[src/rtl/mem_wb_pkg.sv]
// mem_wb_pkg
// Shared definitions for the MEM->WB pipeline register.
//   - default data/register-index widths and the maximum stage depth
//   - the stage-entry control layout (valid, reg_write, mem_to_reg)
//   - the bubble constant used for flushed or empty entries
//   - a helper that turns raw MEM-stage control into the stored form
package mem_wb_pkg;

    localparam int DATA_W_DEF = 32;
    localparam int REG_W_DEF  = 5;
    localparam int DEPTH_MAX  = 4;

    // Control portion of one stage entry. Data fields (mem_data, alu,
    // dest) are carried beside it because their widths are parameters.
    typedef struct packed {
        logic valid;
        logic reg_write;
        logic mem_to_reg;
    } wb_ctrl_t;

    localparam wb_ctrl_t CTRL_BUBBLE = '{valid: 1'b0, reg_write: 1'b0, mem_to_reg: 1'b0};

    // A non-valid MEM entry is stored with all control bits cleared so it
    // can never write the register file or be matched by forwarding.
    function automatic wb_ctrl_t ctrl_from_mem(input logic valid,
                                               input logic reg_write,
                                               input logic mem_to_reg);
        wb_ctrl_t c;
        c = CTRL_BUBBLE;
        if (valid) begin
            c.valid      = 1'b1;
            c.reg_write  = reg_write;
            c.mem_to_reg = mem_to_reg;
        end
        return c;
    endfunction

endpackage

[src/rtl/wb_stage_reg.sv]
// wb_stage_reg
// One MEM->WB pipeline stage: asynchronous active-high reset, hold, and
// bubble load. Bubble has priority over hold so a flush lands even while
// the pipe is stalled.
// Ports:
//   clk, rst            clock / async active-high reset
//   i_hold              keep current contents
//   i_bubble            load an all-zero entry
//   i_ctrl, i_mem_data, i_alu, i_dest   entry to capture
//   o_ctrl, o_mem_data, o_alu, o_dest   stored entry
module wb_stage_reg
    import mem_wb_pkg::*;
#(
    parameter int DATA_W = DATA_W_DEF,
    parameter int REG_W  = REG_W_DEF
) (
    input  logic              clk,
    input  logic              rst,
    input  logic              i_hold,
    input  logic              i_bubble,
    input  wb_ctrl_t          i_ctrl,
    input  logic [DATA_W-1:0] i_mem_data,
    input  logic [DATA_W-1:0] i_alu,
    input  logic [REG_W-1:0]  i_dest,
    output wb_ctrl_t          o_ctrl,
    output logic [DATA_W-1:0] o_mem_data,
    output logic [DATA_W-1:0] o_alu,
    output logic [REG_W-1:0]  o_dest
);

    wb_ctrl_t          r_ctrl;
    logic [DATA_W-1:0] r_mem_data;
    logic [DATA_W-1:0] r_alu;
    logic [REG_W-1:0]  r_dest;

    always_ff @(posedge clk or posedge rst) begin
        if (rst) begin
            r_ctrl     <= CTRL_BUBBLE;
            r_mem_data <= '0;
            r_alu      <= '0;
            r_dest     <= '0;
        end else if (i_bubble) begin
            r_ctrl     <= CTRL_BUBBLE;
            r_mem_data <= '0;
            r_alu      <= '0;
            r_dest     <= '0;
        end else if (!i_hold) begin
            r_ctrl     <= i_ctrl;
            r_mem_data <= i_mem_data;
            r_alu      <= i_alu;
            r_dest     <= i_dest;
        end
    end

    assign o_ctrl     = r_ctrl;
    assign o_mem_data = r_mem_data;
    assign o_alu      = r_alu;
    assign o_dest     = r_dest;

endmodule

[src/rtl/mem_wb_pipe.sv]
// mem_wb_pipe
// Parametrised MEM->WB pipeline register (DEPTH stages, 1..DEPTH_MAX) with
// stall, flush, per-entry valid, write-back data mux and retired counter.
// Optional feature macro: WB_FWD_EN -- adds src_a/src_b inputs and the
// fwd_* outputs with a youngest-first forwarding search over all stages.
// Ports:
//   clk, rst                          clock / async active-high reset
//   stall, flush                      hold all stages / bubble into s0
//   valid_in, mem_to_reg_in, reg_write_in, mem_data_in, alu_in, dest_in
//                                     MEM-stage entry
//   valid_out, reg_write_out, mem_to_reg_out, mem_data_out, alu_out,
//   dest_out, wb_data_out             last-stage entry and muxed WB value
//   retire_count                      retired write-back entries (wraps)
//   src_a, src_b, fwd_a_hit, fwd_b_hit, fwd_a_data, fwd_b_data
//                                     forwarding (WB_FWD_EN only)
module mem_wb_pipe
    import mem_wb_pkg::*;
#(
    parameter int DATA_W = DATA_W_DEF,
    parameter int REG_W  = REG_W_DEF,
    parameter int DEPTH  = 1
) (
    input  logic              clk,
    input  logic              rst,
    input  logic              stall,
    input  logic              flush,
    input  logic              valid_in,
    input  logic              mem_to_reg_in,
    input  logic              reg_write_in,
    input  logic [DATA_W-1:0] mem_data_in,
    input  logic [DATA_W-1:0] alu_in,
    input  logic [REG_W-1:0]  dest_in,
    output logic              valid_out,
    output logic              reg_write_out,
    output logic              mem_to_reg_out,
    output logic [DATA_W-1:0] mem_data_out,
    output logic [DATA_W-1:0] alu_out,
    output logic [REG_W-1:0]  dest_out,
    output logic [DATA_W-1:0] wb_data_out,
    output logic [31:0]       retire_count
`ifdef WB_FWD_EN
    ,
    input  logic [REG_W-1:0]  src_a,
    input  logic [REG_W-1:0]  src_b,
    output logic              fwd_a_hit,
    output logic              fwd_b_hit,
    output logic [DATA_W-1:0] fwd_a_data,
    output logic [DATA_W-1:0] fwd_b_data
`endif
);

    wb_ctrl_t          w_ctrl [DEPTH];
    logic [DATA_W-1:0] w_mem  [DEPTH];
    logic [DATA_W-1:0] w_alu  [DEPTH];
    logic [REG_W-1:0]  w_dest [DEPTH];

    wb_ctrl_t          w_ctrl_in;
    logic [31:0]       r_retire_count;

    assign w_ctrl_in = ctrl_from_mem(valid_in, reg_write_in, mem_to_reg_in);

    for (genvar k = 0; k < DEPTH; k++) begin : g_stage
        if (k == 0) begin : g_first
            wb_stage_reg #(.DATA_W(DATA_W), .REG_W(REG_W)) u_stage (
                .clk        (clk),
                .rst        (rst),
                .i_hold     (stall),
                .i_bubble   (flush),
                .i_ctrl     (w_ctrl_in),
                .i_mem_data (mem_data_in),
                .i_alu      (alu_in),
                .i_dest     (dest_in),
                .o_ctrl     (w_ctrl[k]),
                .o_mem_data (w_mem[k]),
                .o_alu      (w_alu[k]),
                .o_dest     (w_dest[k])
            );
        end else begin : g_next
            wb_stage_reg #(.DATA_W(DATA_W), .REG_W(REG_W)) u_stage (
                .clk        (clk),
                .rst        (rst),
                .i_hold     (stall),
                .i_bubble   (1'b0),
                .i_ctrl     (w_ctrl[k-1]),
                .i_mem_data (w_mem[k-1]),
                .i_alu      (w_alu[k-1]),
                .i_dest     (w_dest[k-1]),
                .o_ctrl     (w_ctrl[k]),
                .o_mem_data (w_mem[k]),
                .o_alu      (w_alu[k]),
                .o_dest     (w_dest[k])
            );
        end
    end

    assign valid_out      = w_ctrl[DEPTH-1].valid;
    assign reg_write_out  = w_ctrl[DEPTH-1].valid & w_ctrl[DEPTH-1].reg_write;
    assign mem_to_reg_out = w_ctrl[DEPTH-1].mem_to_reg;
    assign mem_data_out   = w_mem[DEPTH-1];
    assign alu_out        = w_alu[DEPTH-1];
    assign dest_out       = w_dest[DEPTH-1];
    assign wb_data_out    = mem_to_reg_out ? mem_data_out : alu_out;

    // An entry retires on the edge that moves it out of the last stage.
    always_ff @(posedge clk or posedge rst) begin
        if (rst) begin
            r_retire_count <= '0;
        end else if (!stall && valid_out) begin
            r_retire_count <= r_retire_count + 32'd1;
        end
    end

    assign retire_count = r_retire_count;

`ifdef WB_FWD_EN
    // Youngest-first search: the first matching stage from s0 wins, so a
    // newer producer shadows an older one for the same register.
    always_comb begin
        fwd_a_hit  = 1'b0;
        fwd_a_data = '0;
        fwd_b_hit  = 1'b0;
        fwd_b_data = '0;
        for (int k = 0; k < DEPTH; k++) begin
            if (!fwd_a_hit && (src_a != '0) && w_ctrl[k].valid &&
                w_ctrl[k].reg_write && (w_dest[k] == src_a)) begin
                fwd_a_hit  = 1'b1;
                fwd_a_data = w_ctrl[k].mem_to_reg ? w_mem[k] : w_alu[k];
            end
            if (!fwd_b_hit && (src_b != '0) && w_ctrl[k].valid &&
                w_ctrl[k].reg_write && (w_dest[k] == src_b)) begin
                fwd_b_hit  = 1'b1;
                fwd_b_data = w_ctrl[k].mem_to_reg ? w_mem[k] : w_alu[k];
            end
        end
    end
`endif

endmodule
[config.mk]
export PLATFORM = ihp-sg13g2
export DESIGN_NAME = mem_wb_pipe
export DESIGN_NICKNAME = d
export VERILOG_FILES = /design/src/rtl/mem_wb_pkg.sv /design/src/rtl/wb_stage_reg.sv /design/src/rtl/mem_wb_pipe.sv
export SDC_FILE = /design/constraint.sdc
export NUM_CORES = 1
export LEC_CHECK = 0
export BUFFER_PORTS_ARGS = -buffer_cell sg13g2_buf_2
export CAP_MARGIN = 20
export CORE_MARGIN = 22
export CORE_UTILIZATION = 30
export CTS_CLUSTER_SIZE = 5
export DETAILED_ROUTE_END_ITERATION = 10
export PLACE_DENSITY = 0.58
export SYNTH_ARGS = -nofsm -noshare
export SYNTH_HDL_FRONTEND = slang
export SYNTH_SLANG_ARGS = --single-unit
[constraint.sdc]
create_clock -name clk -period 2.66 [get_ports clk]
set_input_delay 0.133 -clock clk [delete_from_list [all_inputs] [get_ports clk]]
set_output_delay 0.133 -clock clk [all_outputs]
set_load 0.1 [all_outputs]
; ---- Word-level counts from Yosys, hierarchy flattened
; Cells that the tools add are included.
[totals]
word_cells = 22
regBits = 104
[classes]
muxes = 10
reduce_logical = 2
n_bitwise = 1
n_eq_ne = 1
add_sub_neg = 1
[op_table]
columns = cell, count
row1 = two-way mux 32 bit, 5
row2 = "adder 32 x 1 -> 32 bit, second input constant", 1
row3 = two-way mux 5 bit, 2
row4 = two-way mux 3 bit, 3
row5 = "inequality test 2 x 1 -> 1 bit, second input constant", 1
row6 = AND 1 bit, 1
row7 = logical AND 1 bit, 1
row8 = logical NOT 1 bit, 1

; ---- Depth between registers and ports, before layout
; Gate-level depths: netlist of the first run.
[logic_depth]
ltp_word = 3
ltp_mapped = 7

; ---- Cells and area by module
; A second synthesis of the first run with hierarchy kept.
[hier_totals]
hier_cells = 474
area_unflattened_um2 = 9725.2
[by_module_without_submodules]
columns = module, n_inst, seq_area_each_um2, area_each_um2, cells_each
row1 = wb_stage_reg, 1, 3527.2, 6462.9, 313
row2 = mem_wb_pipe, 1, 1567.6, 3262.3, 161

; ---- Worst setup path before layout of the first run
; No wires, ideal clock.
[synth_timing]
path_kind = register to register
from = register r_retire_count[5] (netlist: retire_count[5])
to = register r_retire_count[31] (netlist: retire_count[31])
n_path_buf = 1
arrival_ns = 1.453
period_less_slack_ns = 1.589
setup_time_ns = 0.136
required_time_ns = 2.524
stages_incl_launch_ff = 7
slack_ns = 1.071
path_cell_list = dfrbpq_1 -> nand4_1 -> or3_1 -> or4_1 -> buf_4 -> nor3_2 -> xor2_1
[synth_via]
elab_chain_cells = 1
[synth_rtl]
columns = item, line_no
row1 = start: declaration, mem_wb_pipe.sv:58  ; logic [31:0] r_retire_count;
row2 = start signal: assignment, mem_wb_pipe.sv:109  ; r_retire_count <= r_retire_count + 32'd1;
row3 = adder 32 x 1 -> 32 bit, mem_wb_pipe.sv:109
; Every way passes these cells.
; A chain may end at the register's enable or synchronous reset.

; ---- Worst setup path after layout of the first run
[layout_timing]
from = register g_stage[0].g_first.u_stage.r_ctrl (netlist bit g_stage[0].g_first.u_stage.o_ctrl[0])
to = output wb_data_out[8]
[layout_via]
elab_chain_cells = 1
[layout_rtl]
columns = item, line_no
row1 = start: declaration, wb_stage_reg.sv:31  ; wb_ctrl_t r_ctrl;
row2 = start signal: assignment, wb_stage_reg.sv:48  ; r_ctrl <= i_ctrl;
row3 = two-way mux 32 bit, mem_wb_pipe.sv:102  ; assign wb_data_out = mem_to_reg_out ? mem_data_out : alu_out;
row4 = end: declaration, mem_wb_pipe.sv:39  ; output logic [DATA_W-1:0] wb_data_out,
; Every way passes these cells.

==> run_results.csv, run 1 <==
group,metric,value,unit
status,outcome,"finished, violations left",
status,violations,"fanout limit",
logic_synthesis,ys_seq_area_share,58.2,%
placed_design,dpl_cell_area,10800,µm²
power,clockPowerShare,31.6,%
logic_synthesis,synth_cell_types,22,
logic_synthesis,syn_area,8750,µm²
die,fp.dieW,215,µm
logic_synthesis,synthTopCellsByCount,"dfrbpq_1, nand2_1, a21oi_1, nand2b_1, mux2_1",
critical_path,rr_endpoint,"retire_count[24]$_DFFE_PP0P_",
hold_path,hold_start,"mem_data_in[10]",
global_route,grtUsagemetal4,0,%
cts,h-tree-depth,4,
power,comb_power_share,16.3,%
power,internal_power,3.30,mW
hold_path,hold_depth,3,
placed_design,hpwl,18700,µm
sta,rsz0062_at_grt,"no",
critical_path,cp_max_fo,8,
placed_design,pre_cts_slack,1.16,ns
detailed_routing,drcViolationCount,0,
critical_path,rrSetupSlack,1.20,ns
cts,cts_tree,"done",
cells_and_area,finish.utilization,42.3,%
detailed_routing,metal2_length,12500,µm
critical_path,r2r-start,"g_stage[0].g_first.u_stage.o_ctrl[2]$_DFFE_PP0P_",
logic_synthesis,synth_area_per_cell,18.7,µm²
logic_synthesis,ys_ff_latch,104,
cts,clk_latency,0.30,ns
sta,hold_violations,0,
critical_path,cp_data_required_time,2.53,ns
global_route,grt_use_total,6.56,%
global_route,metal2_usage,16.6,%
cells_and_area,num-nets-final,820,
sta,slew_violations,0,
logic_synthesis,synth_most_common_cell,"dfrbpq_1",
detailed_routing,route.metal3.wl,10100,µm
die,die_y,215,µm
global_route,grt.overflow.total,0,
power,p_switching,1.04,mW
sta,worstMarginPinSlew,0.314,ns
die,core_area,28300,µm²
cts,clk_pin_slew,0.03,ns
cells_and_area,final_cells,750,
cts,cts_sinks,104,
logic_synthesis,synth_top_cells_by_area,"dfrbpq_1, a21oi_1, nand2b_1",
hold_path,hp-class,"primary input to flop",
detailed_routing,wl_per_cell,30.3,µm
cts,clockRootBuffer,"buf_8",
die,rows,44,
sta,fin_ws,1.06,ns
placed_design,gp_congestion,0.575,
detailed_routing,viasPerCell,5.58,
global_route,grt.metal3_usage,10.3,%
critical_path,endpoint_kind,"output port",
detailed_routing,routed-wl-metal4,72,µm
global_route,grt_busiest_layer,"Metal2",
sta,holdWs,0.0183,ns
placed_design,place_inst,702,
detailed_routing,drtIter0Drc,129,
power,total_leakage_power,1100,nW
power,power.density,362,nW/µm²
sta,fanout_violations,1,
power,ir_drop,0.0116,V
cts,post_cts_resized,0,
sta,finalCritPeriodShare,60.2,%
die,dieArea,46100,µm²
die,initial_core_util,30.9,%
logic_synthesis,yosys.area.top_type,"dfrbpq_1",
critical_path,r2r_cells,6,
global_route,grt_pass1_wl,33500,µm
power,seq_power_share,52.2,%
cts,clockBufferDepth,2,
cts,cts_setup_buffers,0,
cells_and_area,drive_above_1_share,31.7,%
detailed_routing,wl,22700,µm
logic_synthesis,synth_nets,543,
global_route,grt_pass1_vias,4500,
detailed_routing,vias,4186,
cells_and_area,diodes,0,
logic_synthesis,synth_ff_type,"dfrbpq_1",
logic_synthesis,yosys_warnings,1,
detailed_routing,ant_nets,0,
sta,period_minus_slack,1.60,ns
run,maxCapViolCount,0,
placed_design,port-buffer-count,211,
power,switching_share,23.9,%
global_route,grt_max_degree,17,
logic_synthesis,synthCells,467,
sta,fmax,625,MHz
power,power,4.34,mW
critical_path,critical_path_class,"flop to output port",
cts,cts_hold_buf,18,
sta,finalSetupTns,0,ns
logic_synthesis,synth.top_cell.area_share,58.2,%
sta,max_slew_margin,87.5,%
sta,setup_viol_count_final,0,
sta,skew,0.00183,ns
die,nWellTaps,0,
cts,cts_made_buffers,17,
hold_path,hold_end,"g_stage[0].g_first.u_stage.o_mem_data[10]$_DFFE_PP0P_",
cells_and_area,final_area,12000,µm²
cells_and_area,syn2layout_area_growth,37.0,%
critical_path,critPathArrivalTime,1.47,ns
global_route,antenna_found_initial,0,
detailed_routing,drt-pass1-iter-count,4,
critical_path,start_kind,"flop",
die,pin_count,212,
## per-layer routing
metal / share of wire (%) / vias up
Metal1: - / 2195
Metal2: 55 / 1967
Metal3: 45 / 24
Metal4: 0.32 / 0
Metal5: 0 / -
## logic make-up after synthesis
family	count (synthesis)	share of synthesized area, %
buffers and inverters	36	3.26
xor gates and xnor gates	32	5.31
and+or+nand+nor	191	19.1
DFF	104	58.2
AOI/OAI and AO/OA	72	7.47
muxes	32	6.64
## critical path, stage by stage, from the launching register on
cell and delay, ns:
dfrbpq_1 0.25, buf_1 0.21, buf_1 0.28, mux2_1 0.23, buf_2 0.20
## cells in the final DEF (no fill, tap or decap), types with 2 or more instances in the layout
cell,n
a21oi_1,72
and2_1,2
and4_1,4
buf_1,52
buf_16,16
buf_2,215
dfrbpq_1,104
dlygate4sd3_1,23
inv_1,12
mux2_1,32
nand2_1,81
nand2b_1,70
nand3_1,9
nand3b_1,2
nand4_1,11
nor2_1,4
nor3_2,4
xnor2_1,24
xor2_1,8
## worst max-delay path by stage
stage                     depth (start not counted)                                             start  slack [ns]                                              endpoint
after detailed placement                          9                                             stall        1.16  g_stage[0].g_first.u_stage.o_mem_data[7]$_DFFE_PP0P_
after global routing                              4  g_stage[0].g_first.u_stage.o_ctrl[0]$_DFFE_PP0P_        0.88                                        wb_data_out[7]
after global placement                            9                                             stall        1.23       g_stage[0].g_first.u_stage.o_alu[6]$_DFFE_PP0P_
final                                             4  g_stage[0].g_first.u_stage.o_ctrl[0]$_DFFE_PP0P_        1.06                                        wb_data_out[8]
after CTS                                         4  g_stage[0].g_first.u_stage.o_ctrl[0]$_DFFE_PP0P_        0.98                                        wb_data_out[8]
after floorplan                                   1                                               rst        0.53       g_stage[0].g_first.u_stage.o_alu[0]$_DFFE_PP0P_
## power by group through the flow
stage	Combinational, mW	Sequential (mW)	Clock [mW]
2_1_floorplan	0.231	2.56	0
3_3_place_gp	0.688	2.28	0
3_5_place_dp	0.691	2.29	0
4_1_cts	0.708	2.27	1.40
5_1_grt	0.740	2.28	1.46
6_report	0.706	2.27	1.37
## flip-flops by register name, indices dropped and copies added (netlist names)
signal and count:
g_stage.g_first.u_stage.o_dest 5, g_stage.g_first.u_stage.o_alu 32, retire_count 32, g_stage.g_first.u_stage.o_mem_data 32
g_stage.g_first.u_stage.o_ctrl 3
## cell type report
type                    instances  area (µm²)
fillers                      1765       16400
flip-flops and latches        104        5090
multi-input cells             327        3370
repair buffers                290        2700
clock buffers                  17         749
clock inverters                 8        43.5
inverters                       4        21.8
Power figures use the tool's default switching activity.
==> run 2: changes to the inputs <==
Settings changed: PLACE_DENSITY 0.58 to 0.6.
Clock period 2.66 ns to 1.45 ns, I/O delays scaled along.
==> run 2 against run 1 <==
Compared with the run above:
- the run still ends with fanout limit unresolved
- die area is the same
- register-to-register slack worse by 1.1 ns
- clock skew grew 0.0019 ns
- core utilization is 5.0 points higher
- clock-buffer cell count is 7 higher
- global-route usage is 0.46 points higher
- sequential power rose by 84%
- routed wire length grew 7.6%
==> run_results.csv, run 2 (synthesized netlist as in run 1, its figures left out) <==
group,metric,value,unit
global_route,grt_pass1_wl,35700,µm
detailed_routing,drtIter0Drc,187,
cells_and_area,num-nets-final,883,
detailed_routing,ant_nets,0,
status,violations,"fanout limit",
critical_path,rr_endpoint,"retire_count[30]$_DFFE_PP0P_",
sta,fanout_violations,1,
critical_path,worst-path-stages,5,
critical_path,cp_max_fo,7,
die,dieArea,46100,µm²
cts,clockBufferDepth,2,
cells_and_area,final_common_cell,"buf_2",
sta,period_minus_slack,1.32,ns
critical_path,critical_path_class,"flop to flop",
sta,setup_viol_count_final,0,
detailed_routing,viasPerCell,5.51,
critical_path,cp_num_buf_inv,0,
die,pin_count,212,
cts,cts_made_buffers,17,
detailed_routing,wl,24400,µm
critical_path,path_cells,"nand4_1, or3_1, or4_1, nor3_2, xor2_1",
sta,worstMarginPinSlew,0.269,ns
critical_path,crit_family,"simple AND/OR/NAND/NOR gates",
run,maxCapViolCount,0,
global_route,grt_pass1_vias,4727,
critical_path,slowest_stage,"or4_1",
global_route,grt_use_total,7.02,%
sta,hold_violations,0,
global_route,grt.overflow.total,0,
die,rows,44,
cts,h-tree-depth,4,
sta,holdWs,0.0232,ns
placed_design,hpwl,19200,µm
cells_and_area,syn2layout_area_growth,53.2,%
sta,fmax,756,MHz
detailed_routing,drcViolationCount,0,
power,power.density,613,nW/µm²
cts,cts_sinks,104,
cts,cts_tree,"done",
critical_path,start_kind,"flop",
die,nWellTaps,0,
placed_design,port-buffer-count,211,
power,power,8.22,mW
cells_and_area,final_cell_mix,"buf_2, dfrbpq_1, nand2_1",
global_route,antenna_found_initial,0,
die,fp.dieW,215,µm
critical_path,critPathArrivalTime,1.50,ns
critical_path,endpoint_kind,"flop",
placed_design,gp_congestion,0.569,
critical_path,r2r-start,"retire_count[5]$_DFFE_PP0P_",
detailed_routing,drt-pass1-iter-count,4,
power,total_leakage_power,1050,nW
hold_path,hold_depth,3,
critical_path,cp_data_required_time,1.63,ns
detailed_routing,vias,4518,
cells_and_area,diodes,0,
cts,cts_setup_buffers,0,
die,core_area,28300,µm²
sta,skew,0.00377,ns
die,initial_core_util,30.9,%
sta,finalSetupTns,0,ns
cells_and_area,final_area,13400,µm²
die,die_y,215,µm
global_route,grt_max_degree,17,
critical_path,r2r_cells,5,
critical_path,crit_path_end,"retire_count[30]$_DFFE_PP0P_",
cts,clk_pin_slew,0.03,ns
cells_and_area,drive_above_1_share,31.8,%
status,outcome,"finished, violations left",
critical_path,rrSetupSlack,0.13,ns
cts,clk_latency,0.30,ns
power,ir_drop,0.0105,V
hold_path,hp-class,"primary input to flop",
critical_path,slowest_delay,0.34,ns
sta,max_slew_margin,89.3,%
detailed_routing,wl_per_cell,29.8,µm
sta,slew_violations,0,
cts,clockRootBuffer,"buf_8",
critical_path,critPathLaunch,"retire_count[5]$_DFFE_PP0P_",
sta,finalCritPeriodShare,91.2,%
placed_design,dpl_cell_area,11300,µm²
sta,rsz0062_at_grt,"no",
[run 2: layout make-up]
class                           count  area [µm²]
Timing Repair Buffer              353        4040
Clock inverter                      8        43.5
Fill cell                        1635       14900
Multi-Input combinational cell    327        3370
Sequential cell                   104        5130
Clock buffer                       24         800
Inverter                            4        23.6
[run 2: worst min path at each step]
stage	slack [ns]	startpoint	endpoint
after floorplan	0.19	alu_in[23]	g_stage[0].g_first.u_stage.o_alu[23]$_DFFE_PP0P_
after global placement	0.25	flush	g_stage[0].g_first.u_stage.o_mem_data[0]$_DFFE_PP0P_
after detailed placement	0.25	flush	g_stage[0].g_first.u_stage.o_mem_data[0]$_DFFE_PP0P_
after CTS	0.004	stall	g_stage[0].g_first.u_stage.o_alu[12]$_DFFE_PP0P_
after global routing	0.02	stall	g_stage[0].g_first.u_stage.o_alu[12]$_DFFE_PP0P_
final	0.02	stall	g_stage[0].g_first.u_stage.o_alu[12]$_DFFE_PP0P_
[run 2: report_power, final]
part	total (mW)	switching [mW]	internal [mW]
combinational	1.46	0.992	0.466
sequential	4.17	0.0994	4.07
clock	2.59	0.871	1.72
total	8.22	1.96	6.26
[run 2: through the flow]
| step | util (%) | worst slack, ns | instances |
|---|---|---|---|
| after floorplan | - | 0.0116 | 467 |
| after global placement | 39.9 | 0.169 | 711 |
| after detailed placement | 40.0 | 0.122 | 713 |
| after CTS | 47.3 | 0.0217 | 820 |
| after global routing | 47.3 | 0.0138 | 820 |
| final | 47.3 | 0.128 | 820 |
[run 2: worst min-delay path, delay by kind of cell]
| family | cells | cell delay (ns) |
|---|---|---|
| AOI/OAI and AO/OA | 1 | 0.05 |
| buffers and inverters | 1 | 0.10 |
| and+or+nand+nor | 1 | 0.05 |
[run 2: timing repair]
action,in CTS,in global routing
endpoints found under the setup margin,0,8
gates resized for setup,0,1
hold buffers,75,0
hold endpoints to repair,72,0
[run 2: per-layer routing]
metal / wire length, µm / part of all wire, % / track usage, % / vias to the layer above
Metal3: 10000 / 41 / 10.1 / 71
Metal2: 13900 / 57 / 18.8 / 2117
Metal4: 536 / 2.2 / 0.235 / 0
Metal5: 0 / 0 / 0 / -
Metal1: - / - / - / 2330
==> run 3: changes to the inputs <==
Settings changed: HOLD_SLACK_MARGIN set to 0.06, PLACE_DENSITY 0.6 to 0.59, SYNTH_HIERARCHICAL set to 1.
==> run 3 against run 2 <==
Compared with the run above:
- the flow still finishes with violations (fanout limit)
- synthesized area increased by 11%
- sequential share of layout area decreased by 1.0 points
- non-clock buffer count increased by 3
- worst hold slack improved by 0.12 ns
- sequential cell count unchanged
- cell area increased by 2.2%
- clock skew decreased by 0.0022 ns
- register-to-register slack improved by 0.02 ns
- clock power about the same
- sequential power about the same
- critical path type is now flop to output port
==> run_results.csv, run 3 <==
group,metric,value,unit
logic_synthesis,yosys.area.top_type,"dfrbpq_1",
global_route,grt.overflow.total,0,
cts,clockRootBuffer,"buf_8",
cells_and_area,diodes,0,
cts,cts_setup_buffers,0,
sta,fanout_violations,1,
sta,holdWs,0.142,ns
placed_design,pre_cts_slack,0.147,ns
sta,finalSetupTns,0,ns
die,rows,47,
logic_synthesis,synth_area_per_cell,20.5,µm²
logic_synthesis,yosys_warnings,4,
logic_synthesis,syn_area,9730,µm²
sta,period_minus_slack,1.34,ns
critical_path,slowest_delay,0.33,ns
critical_path,r2r-start,"g_stage[0].g_first.u_stage/o_ctrl[2]$_DFFE_PP0P_",
die,initial_core_util,30.5,%
global_route,grt_use_total,6.54,%
die,die_y,224,µm
logic_synthesis,synth_cell_types,26,
status,outcome,"finished, violations left",
cells_and_area,fillCellCount,1910,
die,nWellTaps,0,
die,pin_count,212,
global_route,metal2_usage,15.0,%
logic_synthesis,synth.top_cell.area_share,52.4,%
hold_path,hold_start,"stall",
detailed_routing,ant_nets,0,
logic_synthesis,synthCells,474,
placed_design,port-buffer-count,211,
critical_path,cp_data_required_time,1.38,ns
die,core_area,31900,µm²
cts,clockBufferDepth,2,
detailed_routing,drtIter0Drc,138,
critical_path,critical_path_class,"flop to output port",
critical_path,critPathArrivalTime,1.27,ns
status,violations,"fanout limit",
run,maxCapViolCount,0,
cells_and_area,final_cell_mix,"buf_2, dfrbpq_1, dlygate4sd3_1",
die,dieArea,50200,µm²
global_route,antenna_found_initial,0,
critical_path,path_cells,"buf_8, buf_8, mux2_1, buf_2",
sta,skew,0.00157,ns
cts,cts_sinks,104,
detailed_routing,wl,24200,µm
critical_path,cp_common_cell,"buf_8",
power,ir_drop,0.0139,V
cts,h-tree-depth,4,
logic_synthesis,ys_seq_area_share,52.4,%
detailed_routing,drt-pass1-iter-count,4,
critical_path,endpoint_kind,"output port",
global_route,grt_pass1_wl,36800,µm
cells_and_area,num-nets-final,895,
cts,cts_made_buffers,17,
sta,fin_ws,0.105,ns
sta,worstMarginPinSlew,0.393,ns
critical_path,slowest_stage,"dfrbpq_1",
global_route,grt_max_degree,17,
placed_design,gp_congestion,0.600,
hold_path,hp-class,"primary input to flop",
cts,clk_pin_slew,0.03,ns
hold_path,hold_end,"g_stage[0].g_first.u_stage/o_alu[0]$_DFFE_PP0P_",
sta,slew_violations,0,
critical_path,rrSetupSlack,0.15,ns
critical_path,cp_max_fo,8,
power,power.density,599,nW/µm²
sta,finalCritPeriodShare,92.8,%
cts,clk_latency,0.30,ns
logic_synthesis,synth_ff_type,"dfrbpq_1",
placed_design,hpwl,19100,µm
logic_synthesis,synthTopCellsByCount,"dfrbpq_1, nand2b_1, a21oi_2, nand2_2, mux2_1",
sta,hold_violations,0,
critical_path,r2r_cells,5,
global_route,grt_pass1_vias,4793,
power,total_leakage_power,1250,nW
detailed_routing,viasPerCell,5.12,
cells_and_area,drive_above_1_share,44.6,%
cells_and_area,syn2layout_area_growth,40.9,%
critical_path,rr_endpoint,"retire_count[28]$_DFFE_PP0P_",
cells_and_area,final_area,13700,µm²
logic_synthesis,ys_ff_latch,104,
die,fp.dieW,224,µm
sta,max_slew_margin,84.3,%
critical_path,start_kind,"flop",
placed_design,dpl_cell_area,11600,µm²
cts,cts_tree,"done",
global_route,grt_busiest_layer,"Metal2",
logic_synthesis,synth_most_common_cell,"dfrbpq_1",
logic_synthesis,synth_nets,550,
global_route,grtUsagemetal4,0,%
cells_and_area,final_common_cell,"buf_2",
hold_path,hold_depth,4,
sta,setup_viol_count_final,0,
detailed_routing,wl_per_cell,29.0,µm
global_route,grt.metal3_usage,11.5,%
detailed_routing,drcViolationCount,0,
sta,rsz0062_at_grt,"no",
detailed_routing,vias,4262,
sta,fmax,744,MHz
logic_synthesis,synth_top_cells_by_area,"dfrbpq_1, a21oi_2, nand2b_1",
[run 3: cell types whose count changed after synthesis, sizes merged, moves of 4 or more]
cell	delta
and2	+7
nand3	+5
xnor2	+4
xor2	-4
[run 3: area by class of cell]
class,count,area (µm²),share of cell area (%)
clock buffers,24,800,5.84
clock inverters,8,43.5,0.318
repair buffers,356,3740,27.3
inverters,4,23.6,0.172
multi-input cells,336,3990,29.1
flip-flops and latches,104,5100,37.2
[run 3: how the worst max path moves through the flow]
stage | from | to | slack (ns) | depth (start not counted)
2_1_floorplan | retire_count[0]$_DFFE_PP0P_ | retire_count[29]$_DFFE_PP0P_ | -0.11 | 5
3_3_place_gp | retire_count[4]$_DFFE_PP0P_ | retire_count[28]$_DFFE_PP0P_ | 0.18 | 5
3_5_place_dp | retire_count[4]$_DFFE_PP0P_ | retire_count[28]$_DFFE_PP0P_ | 0.15 | 5
4_1_cts | g_stage[0].g_first.u_stage/o_ctrl[0]$_DFFE_PP0P_ | wb_data_out[19] | 0.01 | 3
5_1_grt | g_stage[0].g_first.u_stage/o_ctrl[0]$_DFFE_PP0P_ | wb_data_out[9] | 0.007 | 4
6_report | g_stage[0].g_first.u_stage/o_ctrl[0]$_DFFE_PP0P_ | wb_data_out[9] | 0.11 | 4
[run 3: critical path, delay by kind of cell, from the launching register on]
kind | cells | cell delay [ns]
buf+inv | 3 | 0.47
mux | 1 | 0.17
flops | 1 | 0.33
[run 3: per-stage QoR]
stage,power [mW],util [%],std cells
2_1_floorplan,5.23,-,474
3_3_place_gp,5.53,36.4,724
3_5_place_dp,5.53,36.4,724
4_1_cts,8.30,43.0,832
5_1_grt,8.47,43.0,832
6_report,8.21,43.0,832
[run 3: power breakdown]
group | switching, mW | internal, mW
Combinational | 1.01 | 0.435
Clock | 0.871 | 1.72
Sequential | 0.0970 | 4.07
[run 3: cell families (layout without fill, tap and decap cells)]
group	count (synthesis)	after routing	share of synthesized area, %
and+or+nand+nor	200	200	20.1
AOI/OAI and AO/OA	72	72	10.1
xor gates and xnor gates	32	32	4.78
DFF	104	104	52.4
buffers and inverters	34	392	6.74
muxes	32	32	5.97
[run 3: what timing repair did]
action	4_1_cts	5_1_grt
gates resized for setup	0	1
hold buffers	76	0
endpoints found under the setup margin	0	9
endpoints found under the hold margin	75	0
[run 3: metal layers]
| metal | up-vias | share of wire [%] | routed length, µm |
|---|---|---|---|
| Metal1 | 2363 | - | - |
| Metal2 | 1887 | 51 | 12300 |
| Metal3 | 12 | 49 | 11900 |
| Metal4 | 0 | 0.11 | 27 |
| Metal5 | - | 0 | 0 |
